[src/rtl/nes_joypad_port.sv]
// ============================================================================
// nes_joypad_port: NES $4016/$4017 controller port with a USB HID keycode
// decoder and a 4021-style shift register model. Rev 1.0
// ============================================================================
`default_nettype none

module nes_joypad_port #(
   parameter logic [7:0] KEY_A      = 8'h1D,
   parameter logic [7:0] KEY_B      = 8'h1B,
   parameter logic [7:0] KEY_SELECT = 8'h2C,
   parameter logic [7:0] KEY_START  = 8'h28,
   parameter logic [7:0] KEY_UP     = 8'h52,
   parameter logic [7:0] KEY_DOWN   = 8'h51,
   parameter logic [7:0] KEY_LEFT   = 8'h50,
   parameter logic [7:0] KEY_RIGHT  = 8'h4F,
   parameter logic [2:0] OPEN_BUS   = 3'b010
) (
   input  logic        Clk,
   input  logic        Reset_n,
   input  logic [7:0]  keycode,
   input  logic        cpu_en,
   input  logic [15:0] cpu_addr,
   input  logic        cpu_rw_n,
   input  logic [7:0]  cpu_wdata,
   output logic [7:0]  rdata,
   output logic        rdata_valid,
   output logic        strobe_dbg,
   output logic [7:0]  buttons_dbg
);

   localparam logic [15:0] ADDR_JOY1 = 16'h4016;
   localparam logic [15:0] ADDR_JOY2 = 16'h4017;

   logic [7:0] buttons_q;
   logic [7:0] shift_q;
   logic       strobe_q;
   logic [3:0] reads_q;

   logic [7:0] buttons_d;
   logic       key_present;
   logic       sel_joy1;
   logic       sel_joy2;
   logic       wr_joy1;
   logic       rd_joy1;
   logic       read_bit;

   // Keycode 8'h00 means "no key" and must never light a button.
   assign key_present = (keycode != 8'h00);
   assign buttons_d   = {8{key_present}} & {
      keycode == KEY_RIGHT,
      keycode == KEY_LEFT,
      keycode == KEY_DOWN,
      keycode == KEY_UP,
      keycode == KEY_START,
      keycode == KEY_SELECT,
      keycode == KEY_B,
      keycode == KEY_A
   };

   assign sel_joy1 = (cpu_addr == ADDR_JOY1);
   assign sel_joy2 = (cpu_addr == ADDR_JOY2);
   assign wr_joy1  = cpu_en & ~cpu_rw_n & sel_joy1;
   assign rd_joy1  = cpu_en &  cpu_rw_n & sel_joy1;

   always_ff @(posedge Clk) begin
      if (!Reset_n) begin
         buttons_q <= 8'h00;
         shift_q   <= 8'h00;
         strobe_q  <= 1'b0;
         reads_q   <= 4'd0;
      end else begin
         buttons_q <= buttons_d;
         if (wr_joy1)
            strobe_q <= cpu_wdata[0];
         // A held strobe keeps reloading; the edge of a 1->0 write also loads.
         if (strobe_q) begin
            shift_q <= buttons_q;
            if (wr_joy1 && !cpu_wdata[0])
               reads_q <= 4'd0;
         end else if (rd_joy1) begin
            shift_q <= {1'b1, shift_q[7:1]};
            if (reads_q != 4'd8)
               reads_q <= reads_q + 4'd1;
         end
      end
   end

   // Controller 2 is unpopulated, so its data bit is always released (0).
   assign read_bit    = sel_joy1 & (strobe_q ? buttons_q[0] : shift_q[0]);
   assign rdata_valid = Reset_n & cpu_en & cpu_rw_n & (sel_joy1 | sel_joy2);
   assign rdata       = rdata_valid ? {OPEN_BUS, 4'b0000, read_bit} : 8'h00;

   assign strobe_dbg  = strobe_q;
   assign buttons_dbg = buttons_q;

endmodule

`default_nettype wire

[config.mk]
export PLATFORM = asap7
export DESIGN_NAME = nes_joypad_port
export DESIGN_NICKNAME = d
export VERILOG_FILES = /design/src/rtl/nes_joypad_port.sv
export SDC_FILE = /design/constraint.sdc
export NUM_CORES = 1
export LEC_CHECK = 0
export BUFFER_PORTS_ARGS = -buffer_cell BUFx2_ASAP7_75t_R
export CORE_MARGIN = 3
export CORE_UTILIZATION = 40
export CORNER = TC
export DETAILED_ROUTE_END_ITERATION = 8
export PLACE_DENSITY_LB_ADDON = 0.3
export SKIP_LAST_GASP = 1
export SYNTH_ARGS = -nofsm -noshare
export SYNTH_HDL_FRONTEND = slang
export SYNTH_SLANG_ARGS = --single-unit
[constraint.sdc]
# times in ps, capacitances in fF
create_clock -name Clk -period 213 [get_ports Clk]
set_input_delay 31.95 -clock Clk [delete_from_list [all_inputs] [get_ports Clk]]
set_output_delay 31.95 -clock Clk [all_outputs]
set_load 0.5 [all_outputs]
# After elaboration in Yosys (flattened, before gate mapping)
# Index checks and enable logic that the tools add are counted.
# totals
reg_bits,17
word_cells,30
# op_classes
n_eq_ne,10
muxes,4
n_bitwise,11
n_reduce_logical,2
# ops
op,n
equality test 16 x 15 -> 1 bit (second input constant),2
equality test 8 x 7 -> 1 bit (second input constant),4
equality test 8 x 5 -> 1 bit (second input constant),2
equality test 8 x 6 -> 1 bit (second input constant),2
2-to-1 mux 8 bit,2
bitwise AND 1 bit,8
bitwise AND 8 bit,1
nonzero test 8 bit,1
2-to-1 mux 7 bit,1
nonzero test 2 bit,1
2-to-1 mux 1 bit,1
NOT 1 bit,1
OR 1 bit,1

# Depth between registers and ports, before layout
# Gate-level depths: netlist of run 1.
# depth
ltp_word,4
mapped_depth,6

# Worst setup path before layout of run 1
# Ideal clock, no wire load.
# synth_timing
path_type,reg-to-reg
from,reg strobe_q (netlist: strobe_dbg)
to,reg shift_q[1]
setup_ps,21.3
arrival_ps,202.7
setup_slack_ps,-11.0
stages_incl_launch_ff,6
n_path_buf,1
synth_period_minus_slack_ps,224.0
path_cell_list,DFFHQNx1 > INVx1 > BUFx2 > AO21x1 > OR4x1 > NAND3x1
# synth_between
elab_chain_len,1
word_cells_on_any_way,2
classes_between,mux: 1; reduce/logical: 1
# synth_lines
element,line_no,rtl
"start, declared",36,logic strobe_q;
"start signal, assigned",74,strobe_q <= cpu_wdata[0];
2-to-1 mux 8 bit or nonzero test 2 bit (tied branches),n/a,
"end signal, assigned",77,shift_q <= buttons_q;
"end signal, assigned",81,"shift_q <= {1'b1, shift_q[7:1]};"
"end, declared",35,logic [7:0] shift_q;
# Parallel ways exist; a longest one is shown, timed or not.
# A chain may end at the register's enable or synchronous reset.

# Final worst setup path of run 1
# layout_timing
from,reg strobe_q (netlist: strobe_dbg)
to,out rdata[0]
# layout_between
elab_chain_len,3
# layout_lines
element,line_no,rtl
2-to-1 mux 1 bit,89,assign read_bit = sel_joy1 & (strobe_q ? buttons_q[0] : shift_q[0]);
bitwise AND 1 bit,89,
2-to-1 mux 7 bit,91,"assign rdata = rdata_valid ? {OPEN_BUS, 4'b0000, read_bit} : 8'h00;"
"end, declared",25,"output logic [7:0] rdata,"
# Every way passes these cells.

==> summary.md, run 1 <==
| Metric | Value |
|---|---|
| Outcome | finished with violations |
| Violated checks | setup timing |
| Mapped Cells | 143 |
| Routability congestion estimate | 0.510 |
| Max_cap viols | 0 |
| Post-place setup slack | -21.4 ps |
| Tmin final | 237 ps |
| Pwr Density | 10900 nW/µm² |
| WL/cell | 1.94 µm |
| Core Footprint | 37.5 µm² |
| Slew HR | 86.8% |
| Drt drc | 0 |
| Critical path's slowest cell | DFFHQNx1 |
| Hold Path Origin | keycode[2] |
| Finish-stage setup viols | 10 |
| M3 WL post-DR | 213 µm |
| # rows | 22 |
| Max H-tree Level | 1 |
| Setup WS post-layout | -23.8 ps |
| CP max FO | 2 |
| Worst r2r src | strobe_dbg |
| IO buf count | 40 |
| Overall Global Routing Usage | 3.69% |
| M2 WL | 122 µm |
| Slowest stage delay, CP | 66 ps |
| Fin crit share | 111% |
| Worst-margin pin slew | 42.2 ps |
| Final Hold Fails | 0 |
| Required time worst endpoint | 181 ps |
| Clock latency on the worst-skew pair | 47 ps |
| Fin Hold WS | 17.3 ps |
| Via count | 1514 |
| Initial Util | 43.2% |
| CTS tree | done |
| Worst Setup Start Kind | flop |
| Initial DRC Count | 44 |
| Drt first pass iters | 4 |
| Worst vdd ir | 4160 µV |
| Hold Path Class | in2reg |
| Worst path arrival time | 205 ps |
| Root Buffer | BUFx2 |
| Final Max Tran Viols | 0 |
| RSZ-0062 raised after global routing | true |
| Layout cell share with drive strength beyond 1 | 44.3% |
| Nets | 240 |
| IO Pins | 54 |
| DRT antenna net count | 0 |
| Achievable Freq | 4.22 GHz |
| M4 Wirelength | 64 µm |
| Die W | 12.4 µm |
| Diode count | 0 |
| Pin count of the biggest net entering global routing | 21 |
| Die extent in y | 12.4 µm |
| Clock slew at reported path FFs | 33 ps |
| Post-Route Utilization | 61.7% |
| Distinct cells, synth | 23 |
| Dpl hpwl | 390 µm |
| DR top layer | M5 |
| Leak | 24.0 nW |
| Clk sinks | 17 |
| GRT overflow | 0 |
| Worst Clk Skew | 4.30 ps |
| Setup crit start | strobe_dbg |
| Setup Crit Path Kind | reg2out |
| Netlist Area Pre-Place | 16.2 µm² |
| Avg Inst Size Synth | 0.113 µm² |
| Worst Setup End Kind | output pin |
| Bufs on Longest Clock Path | 2 |
| Die ar. | 153 µm² |
| First-pass GRT wire length | 697 µm |
| CTS Buf Count | 3 |
| Crit path cell chain | INVx2 -> AND2x4 -> AOI21x1 -> AND3x1 -> BUFx3 |
| Area Overhead vs Synth | 42.9% |
| Vias in the first global route | 1495 |
| Final wirelength | 479 µm |
| Sequential area share after synthesis | 30.6% |
| Vias/cell | 6.13 |
| Flops & latches, synth | 17 |
| Ys Warns | 1 |
| Final Total Pwr | 252 µW |
## cells in the mapped netlist
| library cell | instances | area share [%] |
|---|---|---|
| BUFx6f | 1 | 0.90 |
| OAI21x1 | 1 | 0.72 |
| NAND3x1 | 6 | 5.9 |
| OA21x2 | 8 | 5.0 |
| AOI21x1 | 2 | 1.4 |
| INVx1 | 24 | 6.5 |
| AND3x1 | 6 | 3.2 |
| AND2x2 | 8 | 4.3 |
| OR3x1 | 14 | 7.6 |
| DFFHQNx1 | 17 | 31 |
| OR4x1 | 12 | 7.6 |
| AND4x2 | 1 | 0.72 |
| AO21x1 | 13 | 7.0 |
| NAND2x2 | 1 | 0.90 |
| AND5x1 | 3 | 2.2 |
| AOI211x1 | 1 | 1.1 |
| NOR3x2 | 1 | 1.8 |
| NOR2x2 | 1 | 0.90 |
| AND4x1 | 6 | 3.8 |
| BUFx2 | 11 | 4.9 |
| NOR2x1 | 4 | 2.2 |
| OR2x2 | 1 | 0.54 |
| TIELOx1 | 1 | 0.27 |
## routing by layer
layer | track usage, % | up-vias
M7 | 0 | -
M6 | 0 | 0
M5 | 3.40 | 0
M4 | 2.62 | 41
M3 | 7.10 | 108
M2 | 5.25 | 761
M1 | - | 604
## repair_timing
action | in CTS | in global routing
setup buffers | 8 | 1
endpoints found under the setup margin | 5 | 10
hold buffers | 3 | 3
pin swaps | 6 | 8
gates resized for setup | 24 | 3
hold endpoints to repair | 3 | 4
cloned | 0 | 0
## metrics by stage
step,setup TNS (ps),instance area (µm²),std cells
floorplan,-0.909,16.6,148
CTS,-122,22.9,244
finish,-99.2,23.2,247
global route,-173,23.2,247
detailed placement,-182,20.7,230
global placement,-163,20.7,230
## layout by cell type (no fill, tap or decap)
master	netlist	routed
INVx2	0	2
DFFHQNx1	17	17
NOR2x2	1	1
OR4x1	12	12
NAND3x1	6	6
AOI211x1	1	1
AND4x2	1	1
NOR2x1	4	4
AND5x1	3	3
BUFx2	11	41
AOI21x1	2	2
OR3x1	14	14
AND4x1	6	6
AND2x4	0	1
BUFx3	0	15
INVx1	24	22
BUFx12f	0	1
NOR3x2	1	1
TIELOx1	1	6
OAI21x1	1	1
BUFx6f	1	9
AND2x2	8	7
AO21x1	13	13
NAND2x2	1	1
OR2x2	1	1
AND3x1	6	6
BUFx24	0	1
OA21x2	8	8
## report_power, final
group | total, mW | internal (mW) | switching, mW
combinational | 0.0512 | 0.0301 | 0.0211
clock | 0.0941 | 0.0610 | 0.0331
sequential | 0.107 | 0.104 | 0.00321
## critical path: cells and delay by family, from the launching register on
kind,cells,cell delay (ps)
buffers and inverters,2,31
AND/OR/NAND/NOR,2,48
AO/OA/AOI/OAI,1,14
flip-flops,1,66
## sequential cells by signal, summed over array words and instances, names as in the netlist
| signal | count |
|---|---|
| buttons_dbg | 8 |
| strobe_dbg | 1 |
| shift_q | 8 |
## worst paths after layout
check,to,slack (ps),depth (start not counted)
setup reg to reg,shift_q[1],-13,7
hold / removal,buttons_dbg[2],17,3
hold reg to reg,shift_q[7],58,1
setup / recovery,rdata[0],-24,5
## logic make-up (layout without fill, tap and decap cells)
family | Yosys count | count (layout) | synth area share [%]
compound gates | 25 | 25 | 15.3
buf+inv | 36 | 91 | 12.3
flops | 17 | 17 | 30.6
other cells | 1 | 6 | 0.270
simple gates | 64 | 64 | 41.5
## layout make-up
type                            count  area, µm²
Timing Repair Buffer               63       5.66
Tie cell                            6      0.262
Inverter                           24       1.08
Fill cell                         188       14.4
Tap cell                           44       1.28
Sequential cell                    17       4.96
Clock buffer                        4      0.656
Multi-Input combinational cell     89       9.27
Power figures use the tool's default switching activity.
==> run 2: changes to the inputs <==
- ABC_AREA: default -> 1
- CAP_MARGIN: default -> 20
==> run 2 against run 1 <==
Compared with the run above:
- the flow still finishes with violations (setup timing)
- non-clock buffer count fell by 15
- synthesized area fell by 0.90%
- routed wire length fell by 22%
- sequential cell count did not move
- sequential share of layout area rose by 2.4 points
- first-iteration DRC count fell by 84%
- clock skew rose by 0.17 ps
- highest routed layer unchanged
- register-to-register slack improved by 22 ps
- via count fell by 22%
- clock-buffer cell count did not move
- synthesized cell count fell by 0.70%
- worst setup slack got worse by 3.4 ps
==> summary.md, run 2 <==
| Metric | Value |
|---|---|
| RSZ-0062 raised after global routing | true |
| Layout cell share with drive strength beyond 1 | 46.8% (+2.5 points) |
| GRT overflow | 0 (unchanged) |
| IO Pins | 54 (unchanged) |
| Required time worst endpoint | 181 ps (about the same) |
| Drt drc | 0 (unchanged) |
| Worst vdd ir | 3300 µV (-21%) |
| CP max FO | 3 (+1) |
| Final Max Tran Viols | 0 (unchanged) |
| Simple-gate share of the synthesized area | 41.0% (-0.53 points) |
| Nets | 225 (-6.3%) |
| Clock latency on the worst-skew pair | 45 ps (-2 ps) |
| Most frequent cells in the layout | 41 x BUFx2, 27 x INVx1, 17 x DFFHQNx1, 12 x NOR2x1 |
| Worst Setup Start Kind | flop |
| Routability congestion estimate | 0.469 (-7.9%) |
| Grt M2 use | 4.01% (-1.2 points) |
| Top-count cell post-synth | INVx1 |
| Max H-tree Level | 1 (unchanged) |
| Pwr Density | 8780 nW/µm² (-19%) |
| Top Usage Layer GRT | M3 |
| Worst r2r path cells | 6 (-1) |
| Leak | 20.5 nW (-15%) |
| Slew HR | 86.9% (about the same) |
| Ys Warns | 1 (unchanged) |
| Xor/xnor cell area share of the yosys netlist | 0% (unchanged) |
| Setup crit start | strobe_dbg |
| First-pass GRT wire length | 579 µm (-17%) |
| Commonest non-fill, non-tap cell in the layout | BUFx2 |
| Setup Crit Path Kind | reg2out |
| IO buf count | 40 (unchanged) |
| Root Buffer | BUFx2 |
| Bufs on Longest Clock Path | 2 (unchanged) |
| WL/cell | 1.62 µm (-17%) |
| Max_cap viols | 0 (unchanged) |
| Cts-stage hold buffer count | 0 (-3) |
| Clock slew at reported path FFs | 32 ps (about the same) |
| Top cell type's share of synthesized area | 30.9% (+0.28 points) |
| Distinct cells, synth | 22 (-4.3%) |
| Achievable Freq | 4.16 GHz (-1.4%) |
| Tmin final | 240 ps (+3.37 ps) |
| Worst Clk Skew | 4.47 ps (+0.172 ps) |
| Mapped Cells | 142 (-0.70%) |
| Worst Setup End Kind | output pin |
| Synth async-reset ratio | 0% (unchanged) |
| Routing usage on M3 | 5.75% (-1.3 points) |
| Violated checks | setup timing |
| Drt first pass iters | 3 (-1) |
| Die extent in y | 12.3 µm (-0.23%) |
| Worst setup path end | rdata[0] |
| Initial Util | 43.2% (about the same) |
| Overall Global Routing Usage | 3.06% (-0.63 points) |
| CTS tree | done |
| Placed insts | 226 (-1.7%) |
| Fin area | 20.9 µm² (-9.9%) |
| Synth Flop Type | DFFHQNx1 |
| Initial DRC Count | 7 (-84%) |
| Avg Inst Size Synth | 0.113 µm² (-0.20%) |
| Final Hold Fails | 0 (unchanged) |
| Dpl hpwl | 342 µm (-12%) |
| GRT M4 Usage | 3.13% (+0.51 points) |
| Post-synthesis adder-cell area fraction | 0% (unchanged) |
| Die W | 12.3 µm (-0.23%) |
| Setup TNS | -27.2 ps (+72.1 ps) |
| CTS Buf Count | 3 (unchanged) |
| Final wirelength | 375 µm (-22%) |
| Flops & latches, synth | 17 (unchanged) |
| Via count | 1186 (-22%) |
| Hold Path Class | in2reg |
| Worst-margin pin slew | 42.0 ps (-0.227 ps) |
| Worst r2r src | strobe_dbg |
| Final Instance Count excl. Fillers | 232 (-6.1%) |
| Die ar. | 152 µm² (-0.47%) |
| Cell taking the most area after synthesis | DFFHQNx1 |
| Vias/cell | 5.11 (-17%) |
| Setup WS post-layout | -27.2 ps (-3.37 ps) |
| Complex-gate fraction of the synthesized area | 13.2% (-2.1 points) |
| Diode count | 0 (unchanged) |
| Outcome | finished with violations |
| Clk sinks | 17 (unchanged) |
| Vias in the first global route | 1220 (-18%) |
| Worst reg-to-reg setup slack | 10 ps (+22 ps) |
| # rows | 22 (unchanged) |
| DRT antenna net count | 0 (unchanged) |
| Largest family of logic cells by synthesized area | simple AND/OR/NAND/NOR gates |
| Worst path arrival time | 208 ps (+3 ps) |
| DP Area | 20.2 µm² (-2.7%) |
| Fin crit share | 113% (+1.6 points) |
| Finish-stage setup viols | 1 (-9) |
| Synth top area cells | DFFHQNx1 31%, NOR2x2 8.2%, INVx1 7.4%, NOR2x1 6.5%, OAI21x1 5.8% |
| Sequential area share after synthesis | 30.9% (+0.28 points) |
| Netlist Area Pre-Place | 16.1 µm² (-0.90%) |
| Pin count of the biggest net entering global routing | 14 (-33%) |
| Area Overhead vs Synth | 29.9% |
| Core Footprint | 37.2 µm² (-0.85%) |
| Synth top cells by count | 27 x INVx1, 17 x DFFHQNx1, 12 x NOR2x1 |
| Reg2Reg Capture Point | shift_q[3] |
-- run 2: changes by cell type after synthesis, sizes merged, moves of 2 or more --
cell and change:
NOR2 +16, AO21 -13, NAND2 +12, OR3 -12
OR4 -12, INV +8, OAI21 +7, NAND3 -5
AND2 +2, AND4 -2, AOI21 +2
-- run 2: where the power goes --
group	switching (mW)	internal (mW)	total, mW
combinational	0.0141	0.0111	0.0252
sequential	0.0000499	0.0938	0.0939
clock	0.0300	0.0341	0.0642
total	0.0441	0.139	0.183
-- run 2: kinds of logic after synthesis --
group / count (synthesis)
simple gates: 62
buf+inv: 43
flops: 17
compound gates: 19
other cells: 1
-- run 2: final cells by class --
| class | count | area, µm² |
|---|---|---|
| Tie cell | 6 | 0.262 |
| Timing Repair Buffer | 48 | 3.76 |
| Inverter | 32 | 1.47 |
| Multi-Input combinational cell | 81 | 8.70 |
| Clock buffer | 4 | 0.423 |
| Fill cell | 210 | 16.3 |
| Sequential cell | 17 | 4.96 |
| Tap cell | 44 | 1.28 |
-- run 2: worst min path at each step --
stage	from	endpoint	slack, ps	cells after the start
2_1_floorplan	keycode[0]	buttons_dbg[5]	35	1
5_1_grt	keycode[0]	buttons_dbg[0]	3	2
3_5_place_dp	keycode[1]	buttons_dbg[4]	56	2
4_1_cts	keycode[3]	buttons_dbg[3]	3	2
6_report	keycode[1]	buttons_dbg[4]	4	2
3_3_place_gp	keycode[1]	buttons_dbg[4]	56	2
-- run 2: critical path: stages, from the launching register on --
cell      delay, ps
DFFHQNx1         69
INVx2            16
NOR2x1           16
OA21x2           25
AND2x2           19
BUFx3            17
-- run 2: routing by layer --
layer | share of wire, % | up-vias | routed length [µm]
M1 | - | 514 | -
M4 | 19 | 28 | 73
M3 | 45 | 67 | 167
M7 | 0 | - | 0
M5 | 12 | 0 | 45
M6 | 0 | 0 | 0
M2 | 24 | 577 | 89
-- run 2: per-stage QoR --
step	power, mW	worst slack (ps)	hold WS [ps]	utilization [%]
2_1_floorplan	0.112	8.77	34.5	-
3_3_place_gp	0.123	1.44	56.5	54.2
3_5_place_dp	0.123	-1.83	56.2	54.2
4_1_cts	0.184	-28.1	2.81	56.5
5_1_grt	0.188	-34.2	2.85	56.1
6_report	0.183	-27.2	3.51	56.1
-- run 2: repair_timing --
action / in CTS / in global routing
setup buffers: 4 / 0
resized for setup: 4 / 0
pin swaps: 1 / 0
gates cloned: 0 / 0
setup endpoints to repair: 2 / 3
==> run 3: changes to the inputs <==
- CORE_MARGIN: 3 -> default
==> run 3 against run 2 <==
Compared with the run above:
- the flow still finishes with violations (setup timing)
- register-to-register slack worse by 4 ps
- global-route usage up 2.6 points
- worst setup slack improved by 3.4 ps
- critical path depth unchanged
- via count grew 0.51%
- largest power group unchanged
==> summary.md, run 3 (same netlist as run 2, synthesis figures left out) <==
| Metric | Value |
|---|---|
| Layout cell share with drive strength beyond 1 | 47.4% (+0.56 points) |
| # rows | 23 (+4.5%) |
| Clock slew at reported path FFs | 28 ps (-4 ps) |
| Grt M2 use | 8.87% (+4.9 points) |
| Worst Setup End Kind | output pin |
| Worst-margin pin slew | 43.6 ps (+1.68 ps) |
| Die W | 8.34 µm (-32%) |
| Max_cap viols | 0 (unchanged) |
| Hold Path Origin | keycode[1] |
| Worst r2r src | strobe_dbg |
| Final Hold Fails | 0 (unchanged) |
| Routing usage on M3 | 12.2% (+6.5 points) |
| Setup WS post-layout | -23.8 ps (+3.40 ps) |
| Root Buffer | BUFx2 |
| Setup TNS | -23.8 ps (+3.40 ps) |
| Cts-stage hold buffer count | 0 (unchanged) |
| Achievable Freq | 4.22 GHz (+1.4%) |
| Drt first pass iters | 2 (-1) |
| Vias in the first global route | 1290 (+5.7%) |
| Tmin final | 237 ps (-3.40 ps) |
| Max H-tree Level | 1 (unchanged) |
| Final Max Tran Viols | 0 (unchanged) |
| Nets | 227 (+0.89%) |
| Worst Hold Depth | 2 (unchanged) |
| Via count | 1192 (+0.51%) |
| Worst vdd ir | 2810 µV (-15%) |
| First-pass GRT wire length | 494 µm (-15%) |
| Finish-stage setup viols | 1 (unchanged) |
| CTS Buf Count | 3 (unchanged) |
| Commonest non-fill, non-tap cell in the layout | BUFx2 |
| Final Total Pwr | 166 µW (-9.6%) |
| CTS tree | done |
| GRT M4 Usage | 2.54% (-0.59 points) |
| Worst Clk Skew | 3.26 ps (-1.21 ps) |
| DP Area | 20.1 µm² (-0.14%) |
| Violated checks | setup timing |
| WL/cell | 1.23 µm (-24%) |
| Worst r2r path cells | 7 (+1) |
| IO Pins | 54 (unchanged) |
| Overall Global Routing Usage | 5.65% (+2.6 points) |
| Pwr Density | 7880 nW/µm² (-10%) |
| Final wirelength | 291 µm (-22%) |
| Worst reg-to-reg setup slack | 5 ps (-4 ps) |
| Required time worst endpoint | 181 ps (about the same) |
| Outcome | finished with violations |
| RSZ-0062 raised after global routing | true |
| Area Overhead vs Synth | 30.9% |
| Core Footprint | 38.9 µm² (+4.5%) |
| Clock latency on the worst-skew pair | 43 ps (-2 ps) |
| Die extent in y | 8.34 µm (-32%) |
| Routability congestion estimate | 0.474 (+1.0%) |
| Drt drc | 0 (unchanged) |
| IO buf count | 40 (unchanged) |
| Fin crit share | 111% (-1.6 points) |
| Hold Path Class | in2reg |
| Vias/cell | 5.05 (-1.2%) |
| Leak | 20.8 nW (+1.7%) |
| GRT overflow | 0 (unchanged) |
| Slew HR | 86.4% (-0.52 points) |
| Worst Setup Start Kind | flop |
| Reg2Reg Capture Point | shift_q[6] |
| Diode count | 0 (unchanged) |
| Top Usage Layer GRT | M3 |
| Pin count of the biggest net entering global routing | 14 (unchanged) |
| Dpl hpwl | 252 µm (-26%) |
| Setup Crit Path Kind | reg2out |
| Most frequent cells in the layout | 42 x BUFx2, 27 x INVx1, 17 x DFFHQNx1, 12 x NOR2x1 |
| Post-Route Utilization | 54.0% (-2.0 points) |
| Initial Util | 41.3% (-1.9 points) |
| CP max FO | 3 (unchanged) |
| Clk sinks | 17 (unchanged) |
| Bufs on Longest Clock Path | 2 (unchanged) |
| Initial DRC Count | 16 (+9) |
| Die ar. | 69.5 µm² (-54%) |
| Worst path arrival time | 205 ps (-3 ps) |
| Hold path endpoint | buttons_dbg[4] |
| Fin area | 21.0 µm² (+0.77%) |
| DRT antenna net count | 0 (unchanged) |
## run 3: cell type report
cell class / count / area (µm²)
clock buffers: 4 / 0.292
fillers: 246 / 17.9
inverters: 32 / 1.47
multi-input cells: 81 / 8.70
flip-flops and latches: 17 / 4.96
well taps: 46 / 1.34
tie cells: 6 / 0.262
repair buffers: 50 / 3.99
## run 3: per-stage QoR
stage	setup slack (ps)	hold WS, ps	instances
global route	-29.6	3.45	236
detailed placement	-3.53	56.6	227
finish	-23.8	4.60	236
global placement	-1.70	56.4	227
floorplan	8.77	34.5	147
CTS	-21.7	3.75	233
## run 3: repair_timing
| action | CTS | global route |
|---|---|---|
| gates cloned | 0 | 0 |
| endpoints found under the setup margin | 1 | 2 |
| resized for setup | 1 | 3 |
| setup buffers | 2 | 4 |
| pin swaps | 1 | 0 |
## run 3: worst max-delay path, cell delays in order, from the launching register on
cell      delay [ps]
DFFHQNx1          68
INVx2             17
NOR2x1            15
OA21x2            26
AND2x2            20
BUFx3             16
## run 3: power by group
group / internal (mW) / switching, mW / leakage, nW
clock: 0.0191 / 0.0274 / 0.273
sequential: 0.0939 / 0.0000494 / 3.72
combinational: 0.0112 / 0.0140 / 16.8
total: 0.124 / 0.0415 / 20.8
## run 3: worst max path at each step
stage	slack (ps)	cells after the start	start	to
global placement	-2	10	cpu_addr[14]	shift_q[4]
finish	-24	5	strobe_dbg	rdata[0]
CTS	-22	5	strobe_dbg	rdata[0]
floorplan	9	5	strobe_dbg	rdata[0]
global route	-30	5	strobe_dbg	rdata[0]
detailed placement	-4	10	cpu_addr[14]	shift_q[3]
## run 3: routing by layer
metal,part of all wire [%],routed length [µm]
M2,30,87
M6,0,0
M7,0,0
M4,7.9,23
M5,11,32
M3,51,147
